File: src/rtl/surf_sync_pkg.sv
// rtl/surf_sync_pkg.sv - shared state type and default sizing for the sync scheduler
package surf_sync_pkg;

  localparam int DEF_NCHAN       = 4;
  localparam int DEF_OFFSET_BITS = 5;
  localparam int DEF_CNT_BITS    = 12;

  typedef enum logic [1:0] {
    ST_IDLE,
    ST_ARMED,
    ST_COUNT,
    ST_MEASURE
  } sync_state_t;

endpackage

File: src/rtl/surf_sync_sysref_meas.sv
// rtl/surf_sync_sysref_meas.sv - sync-to-SYSREF cycle counter, edge detector and result latch
module surf_sync_sysref_meas
  import surf_sync_pkg::*;
#(
  parameter int CNT_BITS = DEF_CNT_BITS
) (
  input  logic                aclk_i,
  input  logic                aclk_rstn_i,
  input  logic                i_clear,
  input  logic                i_active,
  input  logic                i_meas_en,
  input  logic                i_accept,
  input  logic                i_measure,
  input  logic                i_sysref,
  output logic [CNT_BITS-1:0] o_count,
  output logic                o_valid,
  output logic                o_timeout,
  output logic                o_edge_hit,
  output logic                o_saturated
);

  logic                r_sysref_d;
  logic [CNT_BITS-1:0] r_cnt;
  logic [CNT_BITS-1:0] r_latch;
  logic                r_valid;
  logic                r_timeout;
  logic                w_saturated;
  logic                w_edge_hit;

  assign w_saturated = (r_cnt == '1);
  // Only the first rising edge of a request is taken; r_valid blocks the rest.
  assign w_edge_hit  = i_active && i_meas_en && !r_valid && i_sysref && !r_sysref_d;

  // Counter runs while scheduling/measuring, latch captures it on the first edge.
  always_ff @(posedge aclk_i or negedge aclk_rstn_i) begin
    if (!aclk_rstn_i) begin
      r_sysref_d <= 1'b0;
      r_cnt      <= '0;
      r_latch    <= '0;
      r_valid    <= 1'b0;
      r_timeout  <= 1'b0;
    end else begin
      r_sysref_d <= i_sysref;
      if (i_clear) begin
        r_cnt <= '0;
      end else if (i_active && !w_saturated) begin
        r_cnt <= r_cnt + CNT_BITS'(1);
      end
      if (i_accept) begin
        r_valid   <= 1'b0;
        r_timeout <= 1'b0;
      end else begin
        if (w_edge_hit) begin
          r_latch <= r_cnt;
          r_valid <= 1'b1;
        end
        if (i_measure && w_saturated && !w_edge_hit) begin
          r_timeout <= 1'b1;
        end
      end
    end
  end

  assign o_count     = r_latch;
  assign o_valid     = r_valid;
  assign o_timeout   = r_timeout;
  assign o_edge_hit  = w_edge_hit;
  assign o_saturated = w_saturated;

endmodule

File: src/rtl/surf_sync_scheduler.sv
// rtl/surf_sync_scheduler.sv - phase-aligned multi-channel sync pulse scheduler
module surf_sync_scheduler
  import surf_sync_pkg::*;
#(
  parameter int NCHAN       = DEF_NCHAN,
  parameter int OFFSET_BITS = DEF_OFFSET_BITS,
  parameter int CNT_BITS    = DEF_CNT_BITS
) (
  input  logic                         aclk_i,
  input  logic                         aclk_rstn_i,
  input  logic                         aclk_phase_i,
  input  logic                         sync_req_i,
  input  logic [NCHAN-1:0]             chan_en_i,
  input  logic [NCHAN*OFFSET_BITS-1:0] sync_offset_i,
  input  logic                         sysref_meas_en_i,
  input  logic                         sysref_i,
  output logic [NCHAN-1:0]             sync_o,
  output logic                         busy_o,
  output logic                         req_dropped_o,
  output logic [CNT_BITS-1:0]          sysref_count_o,
  output logic                         sysref_valid_o,
  output logic                         sysref_timeout_o
);

  sync_state_t                  r_state;
  logic [OFFSET_BITS-1:0]       r_period;
  logic [NCHAN-1:0]             r_chan_en;
  logic [NCHAN*OFFSET_BITS-1:0] r_offset;
  logic                         r_meas_en;
  logic [NCHAN-1:0]             r_sync;
  logic                         r_req_dropped;

  logic [OFFSET_BITS-1:0]       w_terminal;
  logic [OFFSET_BITS-1:0]       w_period_inc;
  logic [NCHAN-1:0]             w_hit_zero;
  logic [NCHAN-1:0]             w_hit_next;
  logic                         w_accept;
  logic                         w_clear;
  logic                         w_active;
  logic                         w_measure;
  logic                         w_valid;
  logic                         w_edge_hit;
  logic                         w_saturated;
  logic                         w_meas_latched;

  assign w_accept     = (r_state == ST_IDLE) && sync_req_i;
  assign w_clear      = (r_state == ST_ARMED) && aclk_phase_i;
  assign w_active     = (r_state == ST_COUNT) || (r_state == ST_MEASURE);
  assign w_measure    = (r_state == ST_MEASURE);
  assign w_period_inc = (r_period == '1) ? r_period : r_period + OFFSET_BITS'(1);
  assign w_meas_latched = w_valid || w_edge_hit;

  // Terminal period is the largest offset among enabled channels.
  always_comb begin
    w_terminal = '0;
    for (int c = 0; c < NCHAN; c++) begin
      if (r_chan_en[c] && (r_offset[c*OFFSET_BITS +: OFFSET_BITS] > w_terminal)) begin
        w_terminal = r_offset[c*OFFSET_BITS +: OFFSET_BITS];
      end
    end
  end

  // Channels due at period 0 and at the period about to begin.
  always_comb begin
    w_hit_zero = '0;
    w_hit_next = '0;
    for (int c = 0; c < NCHAN; c++) begin
      w_hit_zero[c] = r_chan_en[c] && (r_offset[c*OFFSET_BITS +: OFFSET_BITS] == '0);
      w_hit_next[c] = r_chan_en[c] && (r_offset[c*OFFSET_BITS +: OFFSET_BITS] == w_period_inc);
    end
  end

  // Request acceptance, period stepping and registered pulse outputs.
  always_ff @(posedge aclk_i or negedge aclk_rstn_i) begin
    if (!aclk_rstn_i) begin
      r_state       <= ST_IDLE;
      r_period      <= '0;
      r_chan_en     <= '0;
      r_offset      <= '0;
      r_meas_en     <= 1'b0;
      r_sync        <= '0;
      r_req_dropped <= 1'b0;
    end else begin
      r_sync        <= '0;
      r_req_dropped <= sync_req_i && (r_state != ST_IDLE);
      case (r_state)
        ST_IDLE: begin
          if (sync_req_i) begin
            r_chan_en <= chan_en_i;
            r_offset  <= sync_offset_i;
            r_meas_en <= sysref_meas_en_i;
            r_state   <= ST_ARMED;
          end
        end
        ST_ARMED: begin
          if (aclk_phase_i) begin
            r_period <= '0;
            r_sync   <= w_hit_zero;
            r_state  <= ST_COUNT;
          end
        end
        ST_COUNT: begin
          if (r_period == w_terminal) begin
            r_state <= (r_meas_en && !w_meas_latched) ? ST_MEASURE : ST_IDLE;
          end else if (aclk_phase_i) begin
            r_period <= w_period_inc;
            r_sync   <= w_hit_next;
          end
        end
        ST_MEASURE: begin
          if (w_meas_latched || w_saturated) begin
            r_state <= ST_IDLE;
          end
        end
        default: r_state <= ST_IDLE;
      endcase
    end
  end

  surf_sync_sysref_meas #(
    .CNT_BITS (CNT_BITS)
  ) u_meas (
    .aclk_i      (aclk_i),
    .aclk_rstn_i (aclk_rstn_i),
    .i_clear     (w_clear),
    .i_active    (w_active),
    .i_meas_en   (r_meas_en),
    .i_accept    (w_accept),
    .i_measure   (w_measure),
    .i_sysref    (sysref_i),
    .o_count     (sysref_count_o),
    .o_valid     (w_valid),
    .o_timeout   (sysref_timeout_o),
    .o_edge_hit  (w_edge_hit),
    .o_saturated (w_saturated)
  );

  assign sync_o         = r_sync;
  assign busy_o         = (r_state != ST_IDLE);
  assign req_dropped_o  = r_req_dropped;
  assign sysref_valid_o = w_valid;

endmodule

File: config.mk
export PLATFORM = ihp-sg13g2
export DESIGN_NAME = surf_sync_scheduler
export DESIGN_NICKNAME = d
export VERILOG_FILES = /design/src/rtl/surf_sync_pkg.sv /design/src/rtl/surf_sync_sysref_meas.sv /design/src/rtl/surf_sync_scheduler.sv
export SDC_FILE = /design/constraint.sdc
export NUM_CORES = 1
export LEC_CHECK = 0
export BUFFER_PORTS_ARGS = -buffer_cell sg13g2_buf_1
export CAP_MARGIN = 0
export CELL_PAD_IN_SITES_DETAIL_PLACEMENT = 1
export CELL_PAD_IN_SITES_GLOBAL_PLACEMENT = 1
export CORE_ASPECT_RATIO = 0.7
export CORE_MARGIN = 20
export CORE_UTILIZATION = 52
export CTS_BUF_LIST = sg13g2_buf_4 sg13g2_buf_8
export DETAILED_ROUTE_END_ITERATION = 7
export PLACE_DENSITY_LB_ADDON = 0.1
export SYNTH_ARGS = -nofsm -noshare
export SYNTH_HDL_FRONTEND = slang
export SYNTH_SLANG_ARGS = --single-unit
File: constraint.sdc
create_clock -name aclk_i -period 3.73 [get_ports aclk_i]
set_input_delay 0.746 -clock aclk_i [delete_from_list [all_inputs] [get_ports aclk_i]]
set_output_delay 0.746 -clock aclk_i [all_outputs]
set_load 0.01 [all_outputs]
# After elaboration in Yosys (flattened, before gate mapping)
# Index checks and enable logic that the tools add are counted.
[word_totals]
regBits = 64
wordCells = 105
inputBits = 30
output_inout_bits = 20
[op_classes]
mux = 25
reduce_logical = 45
eq_ne = 16
n_lt_le_gt_ge = 4
bitwise_logic = 1
n_addsub = 2
[op_table]
columns = ["cell", "count"]
rows = [
  ["$mux W5", 8],
  ["$eq A5 B5 Y1", 5],
  ["$mux W12", 2],
  ["$logic_and A1 B1 Y1", 23],
  ["$logic_not A5 Y1", 4],
  ["$gt A5 B5 Y1", 3],
  ["$add A12 B1 Y12 const B", 1],
  ["$eq A12 B12 Y1 const B", 1],
  ["$mux W4", 3],
  ["$mux W2", 5],
  ["$ne A2 B2 Y1 const B", 5],
  ["$pmux W5 S2", 1],
  ["$reduce_bool A2 Y1", 5],
  ["$pmux W2 S4", 1],
  ["$pmux W4 S2", 1],
  ["$reduce_and A4 Y1", 2],
  ["$add A5 B1 Y5 const B", 1],
  ["$eq A5 B5 Y1 const B", 1],
  ["$gt A5 B1 Y1 const B", 1],
  ["$logic_not A1 Y1", 5],
  ["$eq A2 B2 Y1 const B", 2],
  ["$mux W1", 4],
  ["$reduce_and A2 Y1", 2],
  ["$logic_or A1 B1 Y1", 3],
  ["4 further kinds", 4],
]

# Longest topological paths before layout
# Gate-level depths: netlist (run 1).
[logic_depth]
depth_word = 15
depth_mapped = 19
depth_no_buf = 13

# By module
# Synthesis (run 1) repeated with hierarchy kept, for this count alone.
[hier_totals]
hier_cells = 425
area_unflattened_um2 = 7081.4
[by_module_without_submodules]
columns = ["module", "cells_per_inst", "n_inst", "area_each_um2", "seq_area_each_um2"]
rows = [
  ["surf_sync_scheduler", 323, 1, 4925.9, 1812.6],
  ["surf_sync_sysref_meas", 102, 1, 2155.5, 1322.7],
]

# Least setup slack after synthesis (run 1)
# No wires, ideal clock.
[synth_path]
path_kind = "register to register"
start = "register r_offset[8]"
end = "register r_period[0]"
setup_time_ns = 0.117
path_stages_with_launch = 20
t_required_ns = 3.613
period_less_slack_ns = 2.470
setup_slack_ns = 1.260
path_buffers = 6
arrival_ns = 2.353
path_cell_list = "dfrbpq_1 > buf_16 > or2_1 > a221oi_1 > and2_1 > buf_8 > a21o_2 > buf_8 > a21o_2 > a221oi_1 > buf_4 > mux2_2 > a221oi_1 > buf_2 > or3_1 > and4_1 > and4_1 > buf_8 > a21o_2 > a21o_1"
[synth_via]
elab_chain_cells = 12
[synth_rtl]
columns = ["element", "line", "text"]
rows = [
  ["from (decl)", "surf_sync_scheduler.sv:28", "logic [NCHAN*OFFSET_BITS-1:0] r_offset;"],
  ["from (signal assigned)", "surf_sync_scheduler.sv:90", "r_offset <= sync_offset_i;"],
  ["$gt A5 B5 Y1", "surf_sync_scheduler.sv:57", "if (r_chan_en[c] && (r_offset[c*OFFSET_BITS +: OFFSET_BITS] > w_terminal)) begin"],
  ["$logic_and A1 B1 Y1", "surf_sync_scheduler.sv:57", ""],
  ["$mux W5 (*)", "surf_sync_scheduler.sv:57", ""],
  ["$gt A5 B5 Y1", "surf_sync_scheduler.sv:57", ""],
  ["$logic_and A1 B1 Y1", "surf_sync_scheduler.sv:57", ""],
  ["$mux W5 (*)", "surf_sync_scheduler.sv:57", ""],
  ["$gt A5 B5 Y1", "surf_sync_scheduler.sv:57", ""],
  ["$logic_and A1 B1 Y1", "surf_sync_scheduler.sv:57", ""],
  ["$mux W5 (*)", "surf_sync_scheduler.sv:57", ""],
  ["$eq A5 B5 Y1 (*)", "surf_sync_scheduler.sv:103", "if (r_period == w_terminal) begin"],
  ["$ne A2 B2 Y1 (no line) (*)", "n/a", ""],
  ["$reduce_and A4 Y1 (no line) (*)", "n/a", ""],
  ["to (signal assigned)", "surf_sync_scheduler.sv:106", "r_period <= w_period_inc;"],
  ["to (decl)", "surf_sync_scheduler.sv:26", "logic [OFFSET_BITS-1:0] r_period;"],
]
# Every way passes the cells marked *; elsewhere a longest branch is shown, timed or not.
# A chain may end at the register's enable or synchronous reset.

# Final worst setup path (run 1)
[layout_path]
start = "register r_chan_en[0]"
end = "register r_period[2]"
[layout_via]
elab_chain_cells = 14
[layout_rtl]
columns = ["element", "line", "text"]
rows = [
  ["from (decl)", "surf_sync_scheduler.sv:27", "logic [NCHAN-1:0] r_chan_en;"],
  ["from (signal assigned)", "surf_sync_scheduler.sv:89", "r_chan_en <= chan_en_i;"],
  ["$logic_and A1 B1 Y1 (*)", "surf_sync_scheduler.sv:57", ""],
  ["$mux W5 (*)", "surf_sync_scheduler.sv:57", ""],
  ["$gt A5 B5 Y1", "surf_sync_scheduler.sv:57", ""],
  ["$logic_and A1 B1 Y1", "surf_sync_scheduler.sv:57", ""],
  ["$mux W5 (*)", "surf_sync_scheduler.sv:57", ""],
  ["$gt A5 B5 Y1", "surf_sync_scheduler.sv:57", ""],
  ["$logic_and A1 B1 Y1", "surf_sync_scheduler.sv:57", ""],
  ["$mux W5 (*)", "surf_sync_scheduler.sv:57", ""],
  ["$gt A5 B5 Y1", "surf_sync_scheduler.sv:57", ""],
  ["$logic_and A1 B1 Y1", "surf_sync_scheduler.sv:57", ""],
  ["$mux W5 (*)", "surf_sync_scheduler.sv:57", ""],
  ["$eq A5 B5 Y1 (*)", "surf_sync_scheduler.sv:103", ""],
  ["$ne A2 B2 Y1 (no line) (*)", "n/a", ""],
  ["$reduce_and A4 Y1 (no line) (*)", "n/a", ""],
]
# Marks and branches as above.

==> impl_metrics.yaml, run 1 <==
outcome:
  status: "finished with violations"
  violations: "max-fanout violations"
power_and_ir_drop:
  total_power_mw: 3.45
  power_leakage_nw: 344
  vdd_drop_max_mv: 5.51
  power_density_nw_per_um2: 452
setup_path:
  startpoint_type: "flop"
  max_stage_delay_ns: 0.33
  cp_max_fo: 8
  cp_data_required_time_ns: 3.83
  r2r_end: "r_period[2]"
  cp_top_family: "compound AO/OA/AOI/OAI gates"
  rr_startpoint: "r_chan_en[0]"
  path_common_cell: "a221oi_1"
  arrival_ns: 3.21
  worstPathCellList: "buf_1 -> inv_1 -> a221oi_1 -> and2_1 -> a221oi_1 -> a21o_2 -> a221oi_1 -> buf_1 -> mux2_2 -> a221oi_1 -> or3_1 -> and4_1 -> and4_1 -> buf_1 -> a21o_2 -> a21o_1"
  critPathSlowestCell: "a221oi_1"
  reg2regPathDepth: 16
  worstSetupEndpointType: "flop"
  crit_type: "flop to flop"
  r2r_slack_ns: 0.62
  crit_buf_inv: 4
synth:
  yosys-top-cells-area: "dfrbpq_1 (44%), mux2_1 (11%), nor2_1 (4.1%), xnor2_1 (4.1%), o21ai_1 (3.3%)"
  synth_seq_area_share_pct: 44.2
  yosys_warnings: 1
  post-synth-top-area-cell: "dfrbpq_1"
  synthCells: 424
  synth_most_common_cell: "dfrbpq_1"
  syn_avg_cell_area_um2: 16.7
  netlist_top_cells_count: "dfrbpq_1 (64), mux2_1 (42), nor2_1 (40)"
  yosys_register_bits: 64
  syn_area_um2: 7100
  synth.distinct_cells: 33
  synth_flop_cell: "dfrbpq_1"
  postSynthNetCount: 454
  yosysTopAreaCellShare_pct: 44.2
sta:
  worst_slew_pin_slew_ns: 0.471
  drv_fanout: 1
  clock-skew-final_ns: 0.00457
  finalCritPeriodShare_pct: 83.4
  setup_viol: 0
  rsz0062_at_grt: "false"
  finalWorstPathRequiredPeriod_ns: 3.11
  max_freq_ghz: 0.321
  holdWs_ns: 0.306
  drv_slew: 0
  final_hold_viol_count: 0
  timing.slew.headroom_pct: 81.2
  setup_tns_ns: 0
  fin_ws_ns: 0.619
final_layout:
  register_area_um2: 3140
  drive_gt1_share_pct: 4.79
  stdcell_count: 480
  n_antenna_cell: 0
  final_area_um2: 7620
  area_growth_pct: 7.39
  post-route-util_pct: 58.0
  multi_input_area_um2: 3420
  layout.nets: 512
  nFillCells: 857
global_routing:
  grt_max_degree: 17
  grt_pass1_wl_um: 22100
  antenna_found_initial: 0
  grtUsageTotal_pct: 7.74
  overflow: 0
  grt_pass1_vias: 3390
clocking:
  post-cts-setup-buffer-count: 0
  clk_pin_slew_worst_paths_ns: 0.03
  insertion_delay_ns: 0.22
  cts.htree.levels: 4
  post_cts_resized: 0
  ctsHoldBuffers: 0
  numClockSinks: 64
  clockBufferDepth: 2
  cts_made_buffers: 17
  cts-root-buf: "buf_8"
  cts_tree: "done"
min_path:
  holdCritPathClass: "flop to flop"
  hold_path.startpoint: "u_meas.r_cnt[11]"
  whs_path_depth: 2
  hold-path-endpoint: "u_meas.r_cnt[11]"
placed_design:
  placed_area_um2: 7220
  pre_cts_ws_ns: 0.693
  placedCellCount: 463
  io_buffers: 49
  dp_hpwl_um: 11000
  finalWeightedCongestion: 0.511
floorplanning:
  die_y_um: 138
  rows: 25
  die_x_um: 180
  die_area_um2: 24800
  core_area_um2: 13200
  io_pins: 50
  start_util_pct: 54.0
  tapCellCount: 0
drt:
  antenna_left: 0
  viasPerCell: 6.39
  dr_total_vias: 3069
  totalWireLength_um: 14100
  first_pass_iters: 4
  detail_route.iter0.violations: 134
  wire_per_inst_um: 29.4
  wl_metal4_um: 89
  metal2_length_um: 7140
  wl_metal3_um: 6880
  drc: 0
run:
  maxCapViolations: 0
==> layout make-up <==
class | count | share of cell area (%)
multi-input combinational | 302 | 44.9
sequential | 64 | 41.1
inverter | 22 | 1.57
timing repair buffer | 75 | 7.14
clock buffer | 17 | 5.26
==> how the worst max path moves through the flow <==
stage	to	cells past startpoint	startpoint
finish	r_period[2]	16	r_chan_en[0]
floorplan	r_period[0]	19	r_offset[8]
global placement	r_period[3]	16	r_chan_en[0]
detailed placement	r_period[2]	16	r_chan_en[0]
global route	r_period[2]	16	r_chan_en[0]
CTS	r_period[2]	16	r_chan_en[0]
==> metal layers <==
metal / global-route usage [%] / share of wire, %
Metal5: 0 / 0
Metal3: 14.1 / 49
Metal4: 0 / 0.63
Metal2: 17.1 / 51
==> logic make-up (layout without fill, tap and decap cells) <==
group                  after synthesis  in the layout  share of synthesized area [%]
multiplexers                        44             44                           11.3
buffers and inverters               58            114                           7.62
flip-flops                          64             64                           44.2
AO/OA/AOI/OAI                       76             76                           11.4
XOR/XNOR                            35             35                           7.16
AND/OR/NAND/NOR                    147            147                           18.3
==> state kept, by name, indices dropped and copies added, names as in the netlist <==
register and cells:
u_meas.o_valid 1, req_dropped_o 1, r_period 5, u_meas.o_timeout 1, r_meas_en 1, sync_o 4
u_meas.r_cnt 12, r_offset 20, u_meas.r_sysref_d 1, r_chan_en 4, r_state 2, u_meas.o_count 12
==> power by group <==
part           total [mW]  internal [mW]  switching [mW]
sequential           1.55           1.33           0.221
clock               0.519          0.330           0.188
combinational        1.39          0.650           0.735
total                3.45           2.31            1.14
==> worst min-delay path, stage by stage, from the launching register on <==
cell      delay (ns)
dfrbpq_1        0.19
a21oi_1         0.05
nor2_1          0.03
==> cell usage in the layout, fill, tap and decap left out <==
cell,n
buf_1,75
dfrbpq_1,64
mux2_1,42
nor2_1,40
nand2_1,30
o21ai_1,26
inv_1,22
xnor2_1,20
a21oi_1,18
buf_8,17
xor2_1,15
nand3_1,15
a21o_1,12
and2_1,10
nand2b_1,10
nor2b_1,9
a221oi_1,9
a22oi_1,8
nor4_1,6
and3_1,5
nand3b_1,4
and4_1,4
nand4_1,4
nor3_1,3
a21o_2,3
or3_1,3
or2_1,2
mux2_2,2
or4_1,1
nand2b_2,1
Note: power is estimated with default switching activity, not from simulation.
==> run 2: changes to the inputs <==
Settings changed: ABC_AREA set to 1, CORE_UTILIZATION 52 to 46.
Clock period 3.73 ns to 3 ns, I/O delays scaled along.
==> impl_metrics.yaml, run 2 <==
synth:
  postSynthNetCount: 492
  synth.distinct_cells: 30
  yosys_register_bits: 64
  yosys_warnings: 1
  yosys-top-cells-area: "dfrbpq_1 (47%), nand2_1 (12%), o21ai_1 (5.0%), nand3_1 (4.6%), inv_1 (4.1%)"
  synthCells: 462
  synth_seq_area_share_pct: 47.2
  syn_area_um2: 6650
  syn_avg_cell_area_um2: 14.4
  yosysTopAreaCellShare_pct: 47.2
  netlist_top_cells_count: "nand2_1 (108), dfrbpq_1 (64), inv_1 (50)"
  synth_most_common_cell: "nand2_1"
  synth_flop_cell: "dfrbpq_1"
  post-synth-top-area-cell: "dfrbpq_1"
setup_path:
  max_stage_delay_ns: 0.24
  reg2regPathDepth: 33
  rr_startpoint: "r_offset[3]"
  cp_data_required_time_ns: 3.10
  path_common_cell: "nand2_1"
  critPathSlowestCell: "dfrbpq_1"
  cp_max_fo: 7
  crit_type: "flop to flop"
  startpoint_type: "flop"
  arrival_ns: 2.98
  critPathLaunch: "r_offset[3]"
  worstSetupEndpointType: "flop"
global_routing:
  grtUsageTotal_pct: 7.82
  grt_pass1_vias: 3588
  overflow: 0
  antenna_found_initial: 0
  grt_pass1_wl_um: 23000
  grt_max_degree: 17
clocking:
  clockBufferDepth: 2
  clk_pin_slew_worst_paths_ns: 0.03
  ctsHoldBuffers: 0
  numClockSinks: 64
  cts_made_buffers: 17
  insertion_delay_ns: 0.22
  cts.htree.levels: 4
  cts-root-buf: "buf_8"
  cts_tree: "done"
floorplanning:
  tapCellCount: 0
  io_pins: 50
  die_y_um: 141
  die_area_um2: 25800
  die_x_um: 184
  start_util_pct: 49.0
  rows: 25
  core_area_um2: 13600
power_and_ir_drop:
  power_leakage_nw: 353
  vdd_drop_max_mv: 26.9
  total_power_mw: 3.87
  power_density_nw_per_um2: 515
final_layout:
  final_cell_mix: "nand2_1 (106), buf_1 (82), dfrbpq_1 (60), inv_1 (49), o21ai_1 (37)"
  area_growth_pct: 13.1
  layout.nets: 576
  n_antenna_cell: 0
  mostFrequentLayoutCell: "nand2_1"
  top_register: "r_offset"
  largest_reg_flops: 20
  drive_gt1_share_pct: 10.3
drt:
  drc: 0
  viasPerCell: 6.06
  totalWireLength_um: 14800
  first_pass_iters: 4
  antenna_left: 0
  dr_total_vias: 3299
  detail_route.iter0.violations: 174
  wire_per_inst_um: 27.2
sta:
  finalCritPeriodShare_pct: 96.0
  drv_slew: 0
  final_hold_viol_count: 0
  max_freq_ghz: 0.347
  clock-skew-final_ns: 0.00590
  timing.slew.headroom_pct: 84.3
  fin_ws_ns: 0.119
  finalWorstPathRequiredPeriod_ns: 2.88
  worst_slew_pin_slew_ns: 0.393
  drv_fanout: 1
  setup_viol: 0
placed_design:
  pre_cts_ws_ns: -0.0129
  finalWeightedCongestion: 0.508
  io_buffers: 49
  dp_hpwl_um: 11600
outcome:
  violations: "max-fanout violations"
  status: "finished with violations"
min_path:
  holdCritPathClass: "flop to flop"
  hold_path.startpoint: "u_meas.o_count[4]"
  whs_path_depth: 2
run:
  maxCapViolations: 0
## run 2: cell count changes after synthesis, sizes merged, moves of 7 or more
cell	change
nand3	+19
o21ai	+11
a22oi	-7
a21o	-15
mux2	-35
nand2	+99
nand4	+7
xor2	-11
nor3	+9
buf	-17
inv	+30
nor2	-8
and2	-8
## run 2: logic make-up after synthesis
family                 share of synthesized area (%)
XOR/XNOR                                        4.59
multiplexers                                    2.46
buffers and inverters                           7.04
flip-flops                                      47.2
AND/OR/NAND/NOR                                 30.0
AO/OA/AOI/OAI                                   8.73
## run 2: metrics by stage
step                TNS (ns)  hold WS, ns  instance area [um2]  util (%)  cells
global placement           0        0.275                 7000      51.6    516
floorplan                  0        0.285                 6650         -    462
detailed placement   -0.0144        0.283                 7000      51.6    516
CTS                        0        0.292                 7420      54.7    534
global route          -0.283        0.300                 7520      55.5    544
finish                     0        0.288                 7520      55.5    544
## run 2: cell type report
class,instances,area [um2]
Inverter,52,292
Clock buffer,17,401
Fill cell,981,6040
Multi-Input combinational cell,327,3060
Timing Repair Buffer,84,624
Sequential cell,64,3140
## run 2: path summary, 6_finish.rpt
kind                       slack, ns           endpoint
setup / recovery                0.12        r_period[2]
hold / removal                  0.29  u_meas.o_count[4]
min in group asynchronous       0.69        r_offset[2]
hold reg to reg                 0.29  u_meas.o_count[4]
setup reg to reg                0.12        r_period[2]
max in group asynchronous       1.63       r_offset[17]
## run 2: worst max-delay path, delay by kind of cell (launching register included)
kind	cells	cell delay, ns
DFF	1	0.24
and+or+nand+nor	27	1.88
xor gates and xnor gates	1	0.11
buffers and inverters	5	0.54
## run 2: per-layer routing
metal / vias up / GRT usage (%) / wire length, um
Metal1: 1719 / - / -
Metal2: 1548 / 17.7 / 7230
Metal3: 32 / 14.0 / 7390
Metal4: 0 / 0 / 160
Metal5: - / 0 / 0
## run 2: report_power, final
group          switching [mW]  total, mW  internal [mW]
Combinational           0.910       1.49          0.585
Sequential              0.184       1.72           1.54
Clock                   0.247      0.659          0.411
## run 2: what timing repair did
item / CTS / global route
setup buffers: 1 / 10
gates resized for setup: 0 / 9
pin swaps: 0 / 3
setup endpoints to repair: 5 / 11
